### src/rtl/pulse_meter_pkg.sv
// Shared definitions for the pulse meter: state encoding, counter width and
// the command bundle the control unit sends to the data path.
package pulse_meter_pkg;

  localparam int         W   = 8;
  localparam logic [W-1:0] MAX = 8'd255;

  localparam logic [2:0] ST_IDLE    = 3'd0;
  localparam logic [2:0] ST_ACK     = 3'd1;
  localparam logic [2:0] ST_ARM     = 3'd2;
  localparam logic [2:0] ST_WAIT_HI = 3'd3;
  localparam logic [2:0] ST_CNT     = 3'd4;

  typedef enum logic [2:0] {
    IDLE    = ST_IDLE,
    ACK     = ST_ACK,
    ARM     = ST_ARM,
    WAIT_HI = ST_WAIT_HI,
    CNT     = ST_CNT
  } state_e;

  typedef struct packed {
    logic clr_eoc;
    logic load;
    logic inc;
    logic publish;
  } cmd_t;

endpackage

### src/rtl/pulse_meter_ctrl.sv
// Control unit: soc/eoc handshake and pulse-tracking FSM. Commands are decoded
// from the current state and sampled conditions so they act on the same edge
// as the transition.
module pulse_meter_ctrl
  import pulse_meter_pkg::*;
(
  input  logic clock,
  input  logic reset,
  input  logic soc,
  input  logic pulse_in,
  input  logic cnt_max,
  output cmd_t cmd
);

  state_e state_q;

  always_comb begin
    cmd = '0;
    case (state_q)
      IDLE:    cmd.clr_eoc = soc;
      WAIT_HI: cmd.load    = pulse_in;
      CNT: begin
        cmd.inc     = pulse_in && !cnt_max;
        cmd.publish = !pulse_in;
      end
      default: ;
    endcase
  end

  // soc is deliberately not looked at once the handshake has completed.
  always_ff @(posedge clock or posedge reset) begin
    if (reset) begin
      state_q <= IDLE;
    end else begin
      case (state_q)
        IDLE:    if (soc)       state_q <= ACK;
        ACK:     if (!soc)      state_q <= ARM;
        ARM:     if (!pulse_in) state_q <= WAIT_HI;
        WAIT_HI: if (pulse_in)  state_q <= CNT;
        CNT:     if (!pulse_in) state_q <= IDLE;
        default:                state_q <= IDLE;
      endcase
    end
  end

endmodule

### src/rtl/pulse_meter_datapath.sv
// Data path: pulse counter, published result and the eoc flag.
module pulse_meter_datapath
  import pulse_meter_pkg::*;
(
  input  logic         clock,
  input  logic         reset,
  input  cmd_t         cmd,
  output logic         cnt_max,
  output logic         eoc,
  output logic [W-1:0] numero
);

  logic [W-1:0] count;
  logic         eoc_q, eoc_d;
  logic [W-1:0] numero_q, numero_d;

  sat_counter #(.W(W), .MAX(MAX)) u_cnt (
    .clock  (clock),
    .reset  (reset),
    .load   (cmd.load),
    .inc    (cmd.inc),
    .q      (count),
    .at_max (cnt_max)
  );

  always_comb begin
    eoc_d    = eoc_q;
    numero_d = numero_q;
    if (cmd.clr_eoc) eoc_d = 1'b0;
    if (cmd.publish) begin
      eoc_d    = 1'b1;
      numero_d = count;
    end
  end

  always_ff @(posedge clock or posedge reset) begin
    if (reset) begin
      eoc_q    <= 1'b1;
      numero_q <= '0;
    end else begin
      eoc_q    <= eoc_d;
      numero_q <= numero_d;
    end
  end

  assign eoc    = eoc_q;
  assign numero = numero_q;

endmodule

### src/rtl/pulse_meter_sat_counter.sv
// W-bit counter with load-to-one, increment and hold; sticks at MAX.
module sat_counter #(
  parameter int           W   = 8,
  parameter logic [W-1:0] MAX = '1
) (
  input  logic         clock,
  input  logic         reset,
  input  logic         load,
  input  logic         inc,
  output logic [W-1:0] q,
  output logic         at_max
);

  logic [W-1:0] cnt_q, cnt_d;

  assign at_max = (cnt_q == MAX);
  assign q      = cnt_q;

  always_comb begin
    cnt_d = cnt_q;
    if (load)
      cnt_d = W'(1);
    else if (inc && !at_max)
      cnt_d = cnt_q + W'(1);
  end

  always_ff @(posedge clock or posedge reset) begin
    if (reset) cnt_q <= '0;
    else       cnt_q <= cnt_d;
  end

endmodule

### src/rtl/pulse_meter.sv
// Measures the next complete high pulse on `in` after a soc/eoc handshake and
// publishes its length (saturating at 255) on numero.
module pulse_meter
  import pulse_meter_pkg::*;
(
  input  logic         clock,
  input  logic         reset,
  input  logic         in,
  input  logic         soc,
  output logic         eoc,
  output logic [W-1:0] numero
);

  cmd_t cmd;
  logic cnt_max;

  pulse_meter_ctrl u_ctrl (
    .clock    (clock),
    .reset    (reset),
    .soc      (soc),
    .pulse_in (in),
    .cnt_max  (cnt_max),
    .cmd      (cmd)
  );

  pulse_meter_datapath u_dp (
    .clock   (clock),
    .reset   (reset),
    .cmd     (cmd),
    .cnt_max (cnt_max),
    .eoc     (eoc),
    .numero  (numero)
  );

endmodule

### config.mk
export PLATFORM = asap7
export DESIGN_NAME = pulse_meter
export DESIGN_NICKNAME = d
export VERILOG_FILES = /design/src/rtl/pulse_meter_pkg.sv /design/src/rtl/pulse_meter_ctrl.sv /design/src/rtl/pulse_meter_datapath.sv /design/src/rtl/pulse_meter_sat_counter.sv /design/src/rtl/pulse_meter.sv
export SDC_FILE = /design/constraint.sdc
export NUM_CORES = 1
export LEC_CHECK = 0
export ABC_AREA = 1
export BUFFER_PORTS_ARGS = -buffer_cell BUFx2_ASAP7_75t_R
export CAP_MARGIN = 20
export CORE_MARGIN = 0.5
export CORE_UTILIZATION = 40
export CORNER = BC
export DETAILED_ROUTE_END_ITERATION = 7
export PLACE_DENSITY = 0.65
export SLEW_MARGIN = 20
export SYNTH_ARGS = -nofsm -noshare
export SYNTH_HDL_FRONTEND = slang
export SYNTH_SLANG_ARGS = --single-unit
### constraint.sdc
# times in ps, capacitances in fF
create_clock -name clock -period 200 [get_ports clock]
set_input_delay 30 -clock clock [delete_from_list [all_inputs] [get_ports clock]]
set_output_delay 30 -clock clock [all_outputs]
set_load 0.5 [all_outputs]
Word-level counts from Yosys, hierarchy flattened
Cells that the tools add are included.
- muxes and demuxes: 13
- reductions and logical operators: 8
- add/subtract/negate cells: 1
- eq/ne operators: 10
- operator list (kind ; number):
    two-way mux 8 bit ; 2
    two-way mux 3 bit ; 5
    case mux 3 bit (5 select lines) ; 1
    != test 2 bit, second input constant ; 5
    adder 8 x 1 -> 8 bit, second input constant ; 1
    equality test 8 bit, second input constant ; 1
    equality test 3 x 2 -> 1 bit, second input constant ; 2
    AND reduction 5 bit ; 1
    two-way mux 1 bit ; 4
    nonzero test 2 bit ; 2
    equality test 3 x 1 -> 1 bit, second input constant ; 1
    equality test 3 bit, second input constant ; 1
    logical NOT 3 bit ; 1
    logical AND 1 bit ; 2
    logical NOT 1 bit ; 2
    two-way mux 2 bit ; 1
- input port bits: 4
- logic and storage cells: 36
- bits in registers: 20
- output and inout port bits: 9

Longest topological paths before layout
Gate-level depths: netlist (run 1).
- depth after elaboration: 7
- gate-level depth with buffers: 7

By module
From an unflattened synthesis (run 1), not the netlist that was laid out.
- cells, all modules: 148
- area total of the unflattened synthesis: 19.508 um^2
- modules (own cells, without submodules) (module ; seq. area each (um^2) ; instances ; area an instance (um^2) ; cells an instance):
    sat_counter ; 3.033 ; 1 ; 8.486 ; 66
    pulse_meter_datapath ; 3.412 ; 1 ; 6.167 ; 40
    pulse_meter_ctrl ; 1.137 ; 1 ; 4.855 ; 42

Least setup slack after synthesis (run 1)
OpenSTA, ideal clock, no wires.
- path kind: reg2reg
- start point: register u_ctrl.state_q[1]
- end point: register u_dp.u_cnt.cnt_q[1] (netlist: u_dp.u_cnt.q[1])
- path buffers: 0
- stages on the path, launching flop included: 7
- slack: 20.7 ps
- arrival time: 164.4 ps
- cell sequence: DFFASRHQNx1 -> NAND2x2 -> NOR2x2 -> NAND2x2 -> OAI21x1 -> NOR2x2 -> NOR2x2
- word-level cells in the longest chain between the ends: 4
- elaborated cells on any way between the ends: 7
- classes of those cells: 2 x eq/ne; 3 x mux; 2 x reduce/logical
- RTL lines (element ; RTL line ; text):
    start, declared ; pulse_meter_ctrl.sv:15 ; state_e state_q;
    start signal, assigned ; pulse_meter_ctrl.sv:33 ; state_q <= IDLE;
    start signal, assigned ; pulse_meter_ctrl.sv:36 ; IDLE: if (soc) state_q <= ACK;
    start signal, assigned ; pulse_meter_ctrl.sv:37 ; ACK: if (!soc) state_q <= ARM;
    equality test 3 bit ; pulse_meter_ctrl.sv:19 ; case (state_q)
    two-way mux 2 bit ; pulse_meter_ctrl.sv:19 ;
    logical AND 1 bit ; pulse_meter_sat_counter.sv:23 ; else if (inc && !at_max)
    nonzero test 2 bit (no source line) ; -- ;
    end signal, assigned ; pulse_meter_sat_counter.sv:29 ; else cnt_q <= cnt_d;
    end, declared ; pulse_meter_sat_counter.sv:14 ; logic [W-1:0] cnt_q, cnt_d;
Several ways; a longest one is shown, not always the timed one.
A chain may end at the register's enable or synchronous reset.

Worst setup path after layout (run 1)
- start point: register u_ctrl.state_q[1]
- end point: register u_dp.u_cnt.cnt_q[5] (netlist: u_dp.u_cnt.q[5])
The elaborated chain is that of the path after synthesis.

==> results.sh, run 1 <==
export IMPL_ys_seq_area_frac=0.410
export IMPL_synth_top_flop_cell="DFFASRHQNx1"
export IMPL_yosysTopAreaCell="DFFASRHQNx1"
export IMPL_finalCriticalPeriod_ps=192
export IMPL_rsz0062_at_grt="no"
export IMPL_drc_errors=0
export IMPL_port_buffers=12
export IMPL_hold_buffers=0
export IMPL_hpwl_um=217
export IMPL_clockBufferDepth=2
export IMPL_synth_cell_types=24
export IMPL_dr_total_vias=1116
export IMPL_die_x_um=7.80
export IMPL_grt_overflow=0
export IMPL_cts_htree_levels=1
export IMPL_cp_buffers_inverters=1
export IMPL_period_share=0.961
export IMPL_cap_violations=0
export IMPL_start_util=0.405
export IMPL_critPathTopFamily="flip-flops"
export IMPL_synth_most_common_cell="INVx1"
export IMPL_slew_limit_headroom=0.696
export IMPL_cts_tree="done"
export IMPL_max_stage_delay_ps=67
export IMPL_crit_top_cell="NAND2x2"
export IMPL_grt_max_degree=18
export IMPL_grt_pass1_wl_um=456
export IMPL_row_count=25
export IMPL_post_synth_cell_area_avg_um2=0.141
export IMPL_arrival_ps=214
export IMPL_gp_congestion=0.537
export IMPL_wl_m4_um=8
export IMPL_yosys_warnings=1
export IMPL_grt_use_total=0.0616
export IMPL_drt_initial_drc_count=29
export IMPL_use_m2=0.141
export IMPL_leakagePower_uw=0.0102
export IMPL_syn_inst=131
export IMPL_hp_class="input port to asynchronous set/reset pin"
export IMPL_drt_first_pass_iters=2
export IMPL_via_per_inst=5.12
export IMPL_drive_gt1_frac=0.262
export IMPL_m4_usage=0.00567
export IMPL_diodes=0
export IMPL_drv_slew=0
export IMPL_path_cells="NAND2x2, NOR2x2, NAND2x2, OAI21x1, BUFx3, OAI22x1"
export IMPL_grtUsagem3=0.126
export IMPL_async_flop_share=1.00
export IMPL_finalSetupViolCount=0
export IMPL_fp_dieH_um=7.80
export IMPL_final_setup_tns_ps=0
export IMPL_numCtsBuffers=3
export IMPL_dp_slack_ps=12.7
export IMPL_fin_ws_ps=7.74
export IMPL_grt_pass1_vias=1032
export IMPL_worst_setup_path_end_kind="register"
export IMPL_synth_common_cells="22 x INVx1, 20 x DFFASRHQNx1, 16 x NAND2x1, 16 x NOR2x1, 10 x OAI21x1"
export IMPL_io_pins=13
export IMPL_cts_sinks=20
export IMPL_crit_type="register to register"
export IMPL_cts_setup_buffers=0
export IMPL_wirelength_um=267
export IMPL_wl_per_cell_um=1.22
export IMPL_crit_slowest_cell="DFFASRHQNx1"
export IMPL_crit_fanout=6
export IMPL_m2Wirelength_um=112
export IMPL_synthesis_area_um2=18.5
export IMPL_cp_start_kind="register"
export IMPL_fillers=242
export IMPL_hold_violations=0
export IMPL_detail_route_antenna_nets=0
export IMPL_clock_latency_ps=35
export IMPL_wl_m3_um=136
export IMPL_layout_nets=173
export IMPL_tightest_slew_ps=97.1
export IMPL_clock_skew_ps=2.72
export IMPL_area_growth_pct=18.5
export IMPL_worst_setup_hold_path_clk_slew_ps=27
export IMPL_max_freq_mhz=5200
export IMPL_outcome="finished, final reports clean"
export IMPL_busiest_layer="M2"
export IMPL_power_density_nw_per_um2=36300
export IMPL_die_area_um2=60.8
export IMPL_cts_repair_resized=0
export IMPL_core_area_um2=45.6
export IMPL_yosys_top_cells_area="DFFASRHQNx1 41%, NAND2x1 7.6%, NOR2x1 7.6%"
export IMPL_crit_required_ps=221
export IMPL_peakVddDrop_v=0.00486
export IMPL_yosysTopAreaCellShare=0.410
export IMPL_clockRootBuffer="BUFx2"
export IMPL_synth_seq_cells=20
## power breakdown
| part | switching, uW | internal [uW] |
|---|---|---|
| clock | 50.2 | 23.3 |
| sequential | 69.4 | 232 |
| combinational | 234 | 186 |
| total | 354 | 442 |
## area by class of cell
type                            count  area, um^2  area share
Multi-Input combinational cell     80        9.04       0.413
Sequential cell                    20        7.58       0.346
Timing Repair Buffer               20        1.57      0.0719
Tap cell                           50        1.46      0.0666
Inverter                           24        1.08      0.0493
Tie cell                           20       0.875      0.0399
Clock buffer                        3       0.219     0.00999
Clock inverter                      1      0.0729     0.00333
## sequential cells by signal, summed over array words and instances, names as in the netlist
name,cells
u_dp.u_cnt.q,8
u_dp.eoc,1
u_dp.numero,8
u_ctrl.state_q,3
## stage by stage
stage | cells | total power [uW] | cell area [um^2] | hold WS, ps | util
finish | 218 | 795 | 21.9 | 12.6 | 0.481
global route | 218 | 823 | 21.9 | 13.7 | 0.481
CTS | 218 | 800 | 21.9 | 12.3 | 0.481
detailed placement | 214 | 729 | 21.6 | 46.2 | 0.474
global placement | 214 | 722 | 21.6 | 46.5 | 0.474
floorplan | 150 | 666 | 19.3 | 34.2 | -
## worst paths after layout
| path | from | endpoint | slack, ps | cells after the start |
|---|---|---|---|---|
| max in group asynchronous | reset | u_dp.numero[6] | 133 | 3 |
| min reg2reg | u_dp.eoc | u_dp.eoc | 46 | 3 |
| min in group clock | soc | u_dp.eoc | 17 | 4 |
| max | u_ctrl.state_q[1] | u_dp.u_cnt.q[5] | 8 | 6 |
| max reg2reg | u_ctrl.state_q[1] | u_dp.u_cnt.q[5] | 8 | 6 |
| min | reset | u_ctrl.state_q[0] | 13 | 2 |
## kinds of logic after synthesis
group	Yosys count	synth area share
flip-flops	20	0.410
AO/OA/AOI/OAI	27	0.165
XOR/XNOR	3	0.0260
AND/OR/NAND/NOR	50	0.298
other	1	0.00237
buffers and inverters	30	0.0979
## layer usage
metal | vias up | part of all wire
M7 | - | 0
M6 | 0 | 0
M5 | 0 | 0.037
M4 | 9 | 0.030
M3 | 27 | 0.51
M2 | 627 | 0.42
M1 | 453 | -
## cells in the final DEF (no fill, tap or decap)
cell type | netlist | layout
OR2x2 | 1 | 1
DFFASRHQNx1 | 20 | 20
TIEHIx1 | 1 | 20
NAND3x2 | 1 | 1
NOR2x1 | 16 | 16
XOR2x2 | 2 | 2
NOR2x2 | 7 | 7
OA21x2 | 1 | 1
NAND2x2 | 4 | 4
NAND3x1 | 3 | 3
OAI22x1 | 5 | 5
BUFx2 | 0 | 15
INVx1 | 22 | 22
AO21x1 | 8 | 8
AOI21x1 | 2 | 2
OAI21x1 | 10 | 10
OA211x2 | 1 | 1
INVx3 | 0 | 1
INVx2 | 2 | 2
NOR3x1 | 1 | 1
XNOR2x2 | 1 | 1
BUFx3 | 2 | 8
AND3x1 | 1 | 1
NAND2x1 | 16 | 16
(Power assumes the default switching activity.)
==> inputs of run 2 (changes only) <==
--- a/config.mk
+++ b/config.mk
@@ -11,6 +11,7 @@
 export CORE_MARGIN = 0.5
 export CORE_UTILIZATION = 40
 export CORNER = BC
+export CTS_BUF_LIST = BUFx16f_ASAP7_75t_R
 export DETAILED_ROUTE_END_ITERATION = 7
 export PLACE_DENSITY = 0.65
 export SLEW_MARGIN = 20
==> results.sh, run 2 (synthesized netlist as in run 1, its figures left out) <==
export IMPL_fin_ws_ps=10.6
export IMPL_outcome="finished, final reports clean"
export IMPL_worst_setup_hold_path_clk_slew_ps=9
export IMPL_crit_top_cell="NAND2x2"
export IMPL_cts_sinks=20
export IMPL_fin_hold_ws_ps=23.4
export IMPL_worst_setup_path_end_kind="register"
export IMPL_cts_setup_buffers=0
export IMPL_cts_repair_resized=0
export IMPL_final_setup_tns_ps=0
export IMPL_detail_route_antenna_nets=0
export IMPL_arrival_ps=202
export IMPL_combPwrFrac=0.453
export IMPL_grt_pass1_vias=1041
export IMPL_wl_per_cell_um=1.24
export IMPL_most_common_layout_cells="22 x INVx1, 20 x DFFASRHQNx1, 20 x TIEHIx1"
export IMPL_via_per_inst=5.09
export IMPL_drt_first_pass_iters=2
export IMPL_cts_tree="done"
export IMPL_drt_initial_drc_count=30
export IMPL_critPathTopFamily="flip-flops"
export IMPL_drv_slew=0
export IMPL_grt_use_total=0.0625
export IMPL_crit_slowest_cell="DFFASRHQNx1"
export IMPL_clockRootBuffer="BUFx16f"
export IMPL_die_area_um2=60.8
export IMPL_rr_worst_depth=6
export IMPL_dr_total_vias=1110
export IMPL_cts_htree_levels=1
export IMPL_drive_gt1_frac=0.262
export IMPL_seqPwrFrac=0.328
export IMPL_leakagePower_uw=0.0111
export IMPL_row_count=25
export IMPL_crit_fanout=6
export IMPL_peakVddDrop_v=0.00825
export IMPL_core_area_um2=45.6
export IMPL_finalSetupViolCount=0
export IMPL_cp_buffers_inverters=1
export IMPL_die_x_um=7.80
export IMPL_power_density_nw_per_um2=40900
export IMPL_grt_pass1_wl_um=461
export IMPL_gp_congestion=0.537
export IMPL_path_cells="NAND2x2, NOR2x2, NAND2x2, OAI21x1, BUFx3, OAI22x1"
export IMPL_numCtsBuffers=3
export IMPL_fillers=239
export IMPL_dp_slack_ps=12.7
export IMPL_seq_area_um2=7.58
export IMPL_io_pins=13
export IMPL_wl_m4_um=9
export IMPL_crit_type="register to register"
export IMPL_clock_latency_ps=29
export IMPL_swShare=0.395
export IMPL_finalCriticalPeriod_ps=189
export IMPL_grt_overflow=0
export IMPL_p_switching_uw=366
export IMPL_hold_violations=0
export IMPL_wl_m3_um=136
export IMPL_fp_dieH_um=7.80
export IMPL_period_share=0.947
export IMPL_slew_limit_headroom=0.694
export IMPL_rsz0062_at_grt="no"
export IMPL_clock_power_share=0.218
export IMPL_r2r_end="u_dp.u_cnt.q[5]"
export IMPL_cp_start_kind="register"
export IMPL_hold_buffers=0
export IMPL_grt_max_degree=18
export IMPL_drc_errors=0
export IMPL_layout_nets=173
export IMPL_p_int_uw=560
export IMPL_tightest_slew_ps=97.8
export IMPL_diodes=0
export IMPL_start_util=0.405
export IMPL_r2r_setup_slack_ps=11
export IMPL_max_freq_mhz=5280
export IMPL_crit_required_ps=213
export IMPL_r2r_start="u_ctrl.state_q[1]"
export IMPL_hpwl_um=217
export IMPL_cap_violations=0
export IMPL_multi_input_area_um2=9.04
export IMPL_max_stage_delay_ps=62
export IMPL_wirelength_um=270
export IMPL_m2Wirelength_um=113
export IMPL_hp_class="input port to asynchronous set/reset pin"
export IMPL_clockBufferDepth=2
export IMPL_final_common_cell="INVx1"
export IMPL_area_growth_pct=22.6
export IMPL_port_buffers=12
export IMPL_clock_skew_ps=1.47
## run 2: cell types whose count changed in the layout (fill, tap and decap cells not counted)
cell     change
BUFx2        -3
BUFx16f      +3
## run 2: how the worst max path moves through the flow
stage | start | endpoint | slack (ps) | cells after the start
final | u_ctrl.state_q[1] | u_dp.u_cnt.q[5] | 11 | 6
after global routing | u_ctrl.state_q[1] | u_dp.u_cnt.q[5] | 5 | 6
after CTS | u_ctrl.state_q[1] | u_dp.u_cnt.q[5] | 12 | 6
after detailed placement | u_ctrl.state_q[1] | u_dp.u_cnt.q[5] | 13 | 6
after global placement | u_ctrl.state_q[1] | u_dp.u_cnt.q[6] | 16 | 6
after floorplan | u_ctrl.state_q[1] | u_dp.u_cnt.q[1] | 21 | 6
## run 2: power by group through the flow
stage	Sequential (uW)	Combinational [uW]	Clock [uW]
2_1_floorplan	296	370	0
3_3_place_gp	306	416	0
3_5_place_dp	307	422	0
4_1_cts	305	423	204
5_1_grt	309	438	207
6_report	304	420	202
## run 2: area by class of cell
type,instances,share of cell area
multi-input combinational,80,0.399
sequential,20,0.335
timing repair buffer,20,0.0695
tap,50,0.0644
inverter,24,0.0476
clock buffer,3,0.0425
tie,20,0.0386
clock inverter,1,0.00322
## run 2: metal layers
| metal | vias up | part of all wire | global-route usage |
|---|---|---|---|
| M4 | 9 | 0.033 | 0.00567 |
| M3 | 27 | 0.50 | 0.127 |
| M6 | 0 | 0 | 0 |
| M7 | - | 0 | 0 |
| M5 | 0 | 0.037 | 0.0319 |
| M2 | 621 | 0.42 | 0.140 |
| M1 | 453 | - | - |
## run 2: worst register-to-register path, stage by stage (launching register included)
cell and delay (ps):
DFFASRHQNx1 62, NAND2x2 27, NOR2x2 19, NAND2x2 15, OAI21x1 16, BUFx3 25
OAI22x1 11
## run 2: through the flow
stage | instance area, um^2 | cells | power, uW | util
6_report | 22.6 | 218 | 926 | 0.497
5_1_grt | 22.6 | 218 | 954 | 0.497
4_1_cts | 22.6 | 218 | 931 | 0.497
3_5_place_dp | 21.6 | 214 | 729 | 0.474
3_3_place_gp | 21.6 | 214 | 722 | 0.474
2_1_floorplan | 19.3 | 150 | 666 | -
==> inputs of run 3 (changes only) <==
--- a/config.mk
+++ b/config.mk
@@ -13,6 +13,7 @@
 export CORNER = BC
 export CTS_BUF_LIST = BUFx16f_ASAP7_75t_R
 export DETAILED_ROUTE_END_ITERATION = 7
+export MAX_ROUTING_LAYER = M5
 export PLACE_DENSITY = 0.65
 export SLEW_MARGIN = 20
 export SYNTH_ARGS = -nofsm -noshare
==> results.sh, run 3 (synthesized netlist as in run 1, its figures left out) <==
export IMPL_port_buffers=12
export IMPL_worst_setup_hold_path_clk_slew_ps=8
export IMPL_io_pins=13
export IMPL_r2r_end="u_dp.u_cnt.q[5]"
export IMPL_grt_pass1_vias=1037
export IMPL_critPathTopFamily="flip-flops"
export IMPL_outcome="finished, final reports clean"
export IMPL_fillers=241
export IMPL_worst_setup_path_end_kind="register"
export IMPL_period_share=0.948
export IMPL_cts_htree_levels=1
export IMPL_leakagePower_uw=0.0111
export IMPL_arrival_ps=203
export IMPL_finalCriticalPeriod_ps=190
export IMPL_final_common_cell="INVx1"
export IMPL_rsz0062_at_grt="no"
export IMPL_gp_congestion=0.517
export IMPL_r2r_start="u_ctrl.state_q[1]"
export IMPL_final_setup_tns_ps=0
export IMPL_numCtsBuffers=3
export IMPL_fp_dieH_um=7.80
export IMPL_hp_class="input port to asynchronous set/reset pin"
export IMPL_crit_fanout=6
export IMPL_r2r_setup_slack_ps=10
export IMPL_rr_worst_depth=6
export IMPL_slew_limit_headroom=0.694
export IMPL_die_x_um=7.80
export IMPL_crit_slowest_cell="DFFASRHQNx1"
export IMPL_cts_tree="done"
export IMPL_die_area_um2=60.8
export IMPL_dp_slack_ps=12.7
export IMPL_wl_m4_um=8
export IMPL_power_density_nw_per_um2=40900
export IMPL_tightest_slew_ps=97.8
export IMPL_max_stage_delay_ps=62
export IMPL_cp_start_kind="register"
export IMPL_path_cells="NAND2x2, NOR2x2, NAND2x2, OAI21x1, BUFx3, OAI22x1"
export IMPL_peakVddDrop_v=0.00825
export IMPL_crit_top_cell="NAND2x2"
export IMPL_drv_slew=0
export IMPL_max_freq_mhz=5280
export IMPL_finalSetupViolCount=0
export IMPL_crit_required_ps=213
export IMPL_clock_skew_ps=1.50
export IMPL_hold_violations=0
export IMPL_cts_sinks=20
export IMPL_grt_use_total=0.0812
export IMPL_cap_violations=0
export IMPL_cts_repair_resized=0
export IMPL_wl_per_cell_um=1.23
export IMPL_cp_buffers_inverters=1
export IMPL_area_growth_pct=22.6
export IMPL_row_count=25
export IMPL_dr_total_vias=1101
export IMPL_via_per_inst=5.05
export IMPL_diodes=0
export IMPL_layout_nets=173
export IMPL_drc_errors=0
export IMPL_grt_overflow=0
export IMPL_drt_first_pass_iters=2
export IMPL_cts_setup_buffers=0
export IMPL_cp_num_cells=6
export IMPL_drt_initial_drc_count=29
export IMPL_hpwl_um=217
export IMPL_fin_ws_ps=10.5
export IMPL_routed_top_layer="M5"
export IMPL_clock_latency_ps=29
export IMPL_hold_buffers=0
export IMPL_grt_pass1_wl_um=462
export IMPL_wirelength_um=268
export IMPL_most_common_layout_cells="22 x INVx1, 20 x DFFASRHQNx1, 20 x TIEHIx1"
export IMPL_m2Wirelength_um=114
export IMPL_clockRootBuffer="BUFx16f"
export IMPL_detail_route_antenna_nets=0
export IMPL_crit_type="register to register"
export IMPL_start_util=0.405
export IMPL_wl_m3_um=136
export IMPL_drive_gt1_frac=0.262
export IMPL_grt_max_degree=18
export IMPL_core_area_um2=45.6
export IMPL_clockBufferDepth=2
==> run 3: cell counts in the layout (fill, tap and decap cells not counted) <==
No cell type changed its count.
==> run 3: power by group <==
| part | internal (uW) | switching [uW] |
|---|---|---|
| Clock | 139 | 62.7 |
| Sequential | 235 | 69.1 |
| Combinational | 186 | 234 |
==> run 3: how the worst max path moves through the flow <==
| stage | from | end | slack, ps |
|---|---|---|---|
| after floorplan | u_ctrl.state_q[1] | u_dp.u_cnt.q[1] | 21 |
| after global placement | u_ctrl.state_q[1] | u_dp.u_cnt.q[6] | 15 |
| after detailed placement | u_ctrl.state_q[1] | u_dp.u_cnt.q[5] | 13 |
| after CTS | u_ctrl.state_q[1] | u_dp.u_cnt.q[5] | 11 |
| after global routing | u_ctrl.state_q[1] | u_dp.u_cnt.q[5] | 5 |
| final | u_ctrl.state_q[1] | u_dp.u_cnt.q[5] | 10 |
==> run 3: final cells by class <==
| cell class | count | area (um^2) | area share |
|---|---|---|---|
| Multi-Input combinational cell | 80 | 9.04 | 0.399 |
| Sequential cell | 20 | 7.58 | 0.335 |
| Timing Repair Buffer | 20 | 1.57 | 0.0695 |
| Tap cell | 50 | 1.46 | 0.0644 |
| Inverter | 24 | 1.08 | 0.0476 |
| Clock buffer | 3 | 0.962 | 0.0425 |
| Tie cell | 20 | 0.875 | 0.0386 |
| Clock inverter | 1 | 0.0729 | 0.00322 |
==> run 3: per-layer routing <==
metal | global-route usage | up-vias
M4 | 0.00637 | 9
M1 | - | 453
M6 | - | 0
M3 | 0.128 | 23
M2 | 0.140 | 616
M5 | 0.0304 | 0
M7 | - | -
==> run 3: through the flow <==
step	cells	utilization	area (um^2)	total power [uW]	hold slack [ps]
detailed placement	214	0.474	21.6	729	46.3
CTS	218	0.497	22.6	931	23.1
finish	218	0.497	22.6	926	23.3
global placement	214	0.474	21.6	722	46.5
floorplan	150	-	19.3	666	34.2
global route	218	0.497	22.6	954	25.1
==> run 3: worst reg2reg max path, stage by stage (launching register included) <==
cell,delay [ps]
DFFASRHQNx1,62
NAND2x2,27
NOR2x2,19
NAND2x2,15
OAI21x1,16
BUFx3,25
OAI22x1,11
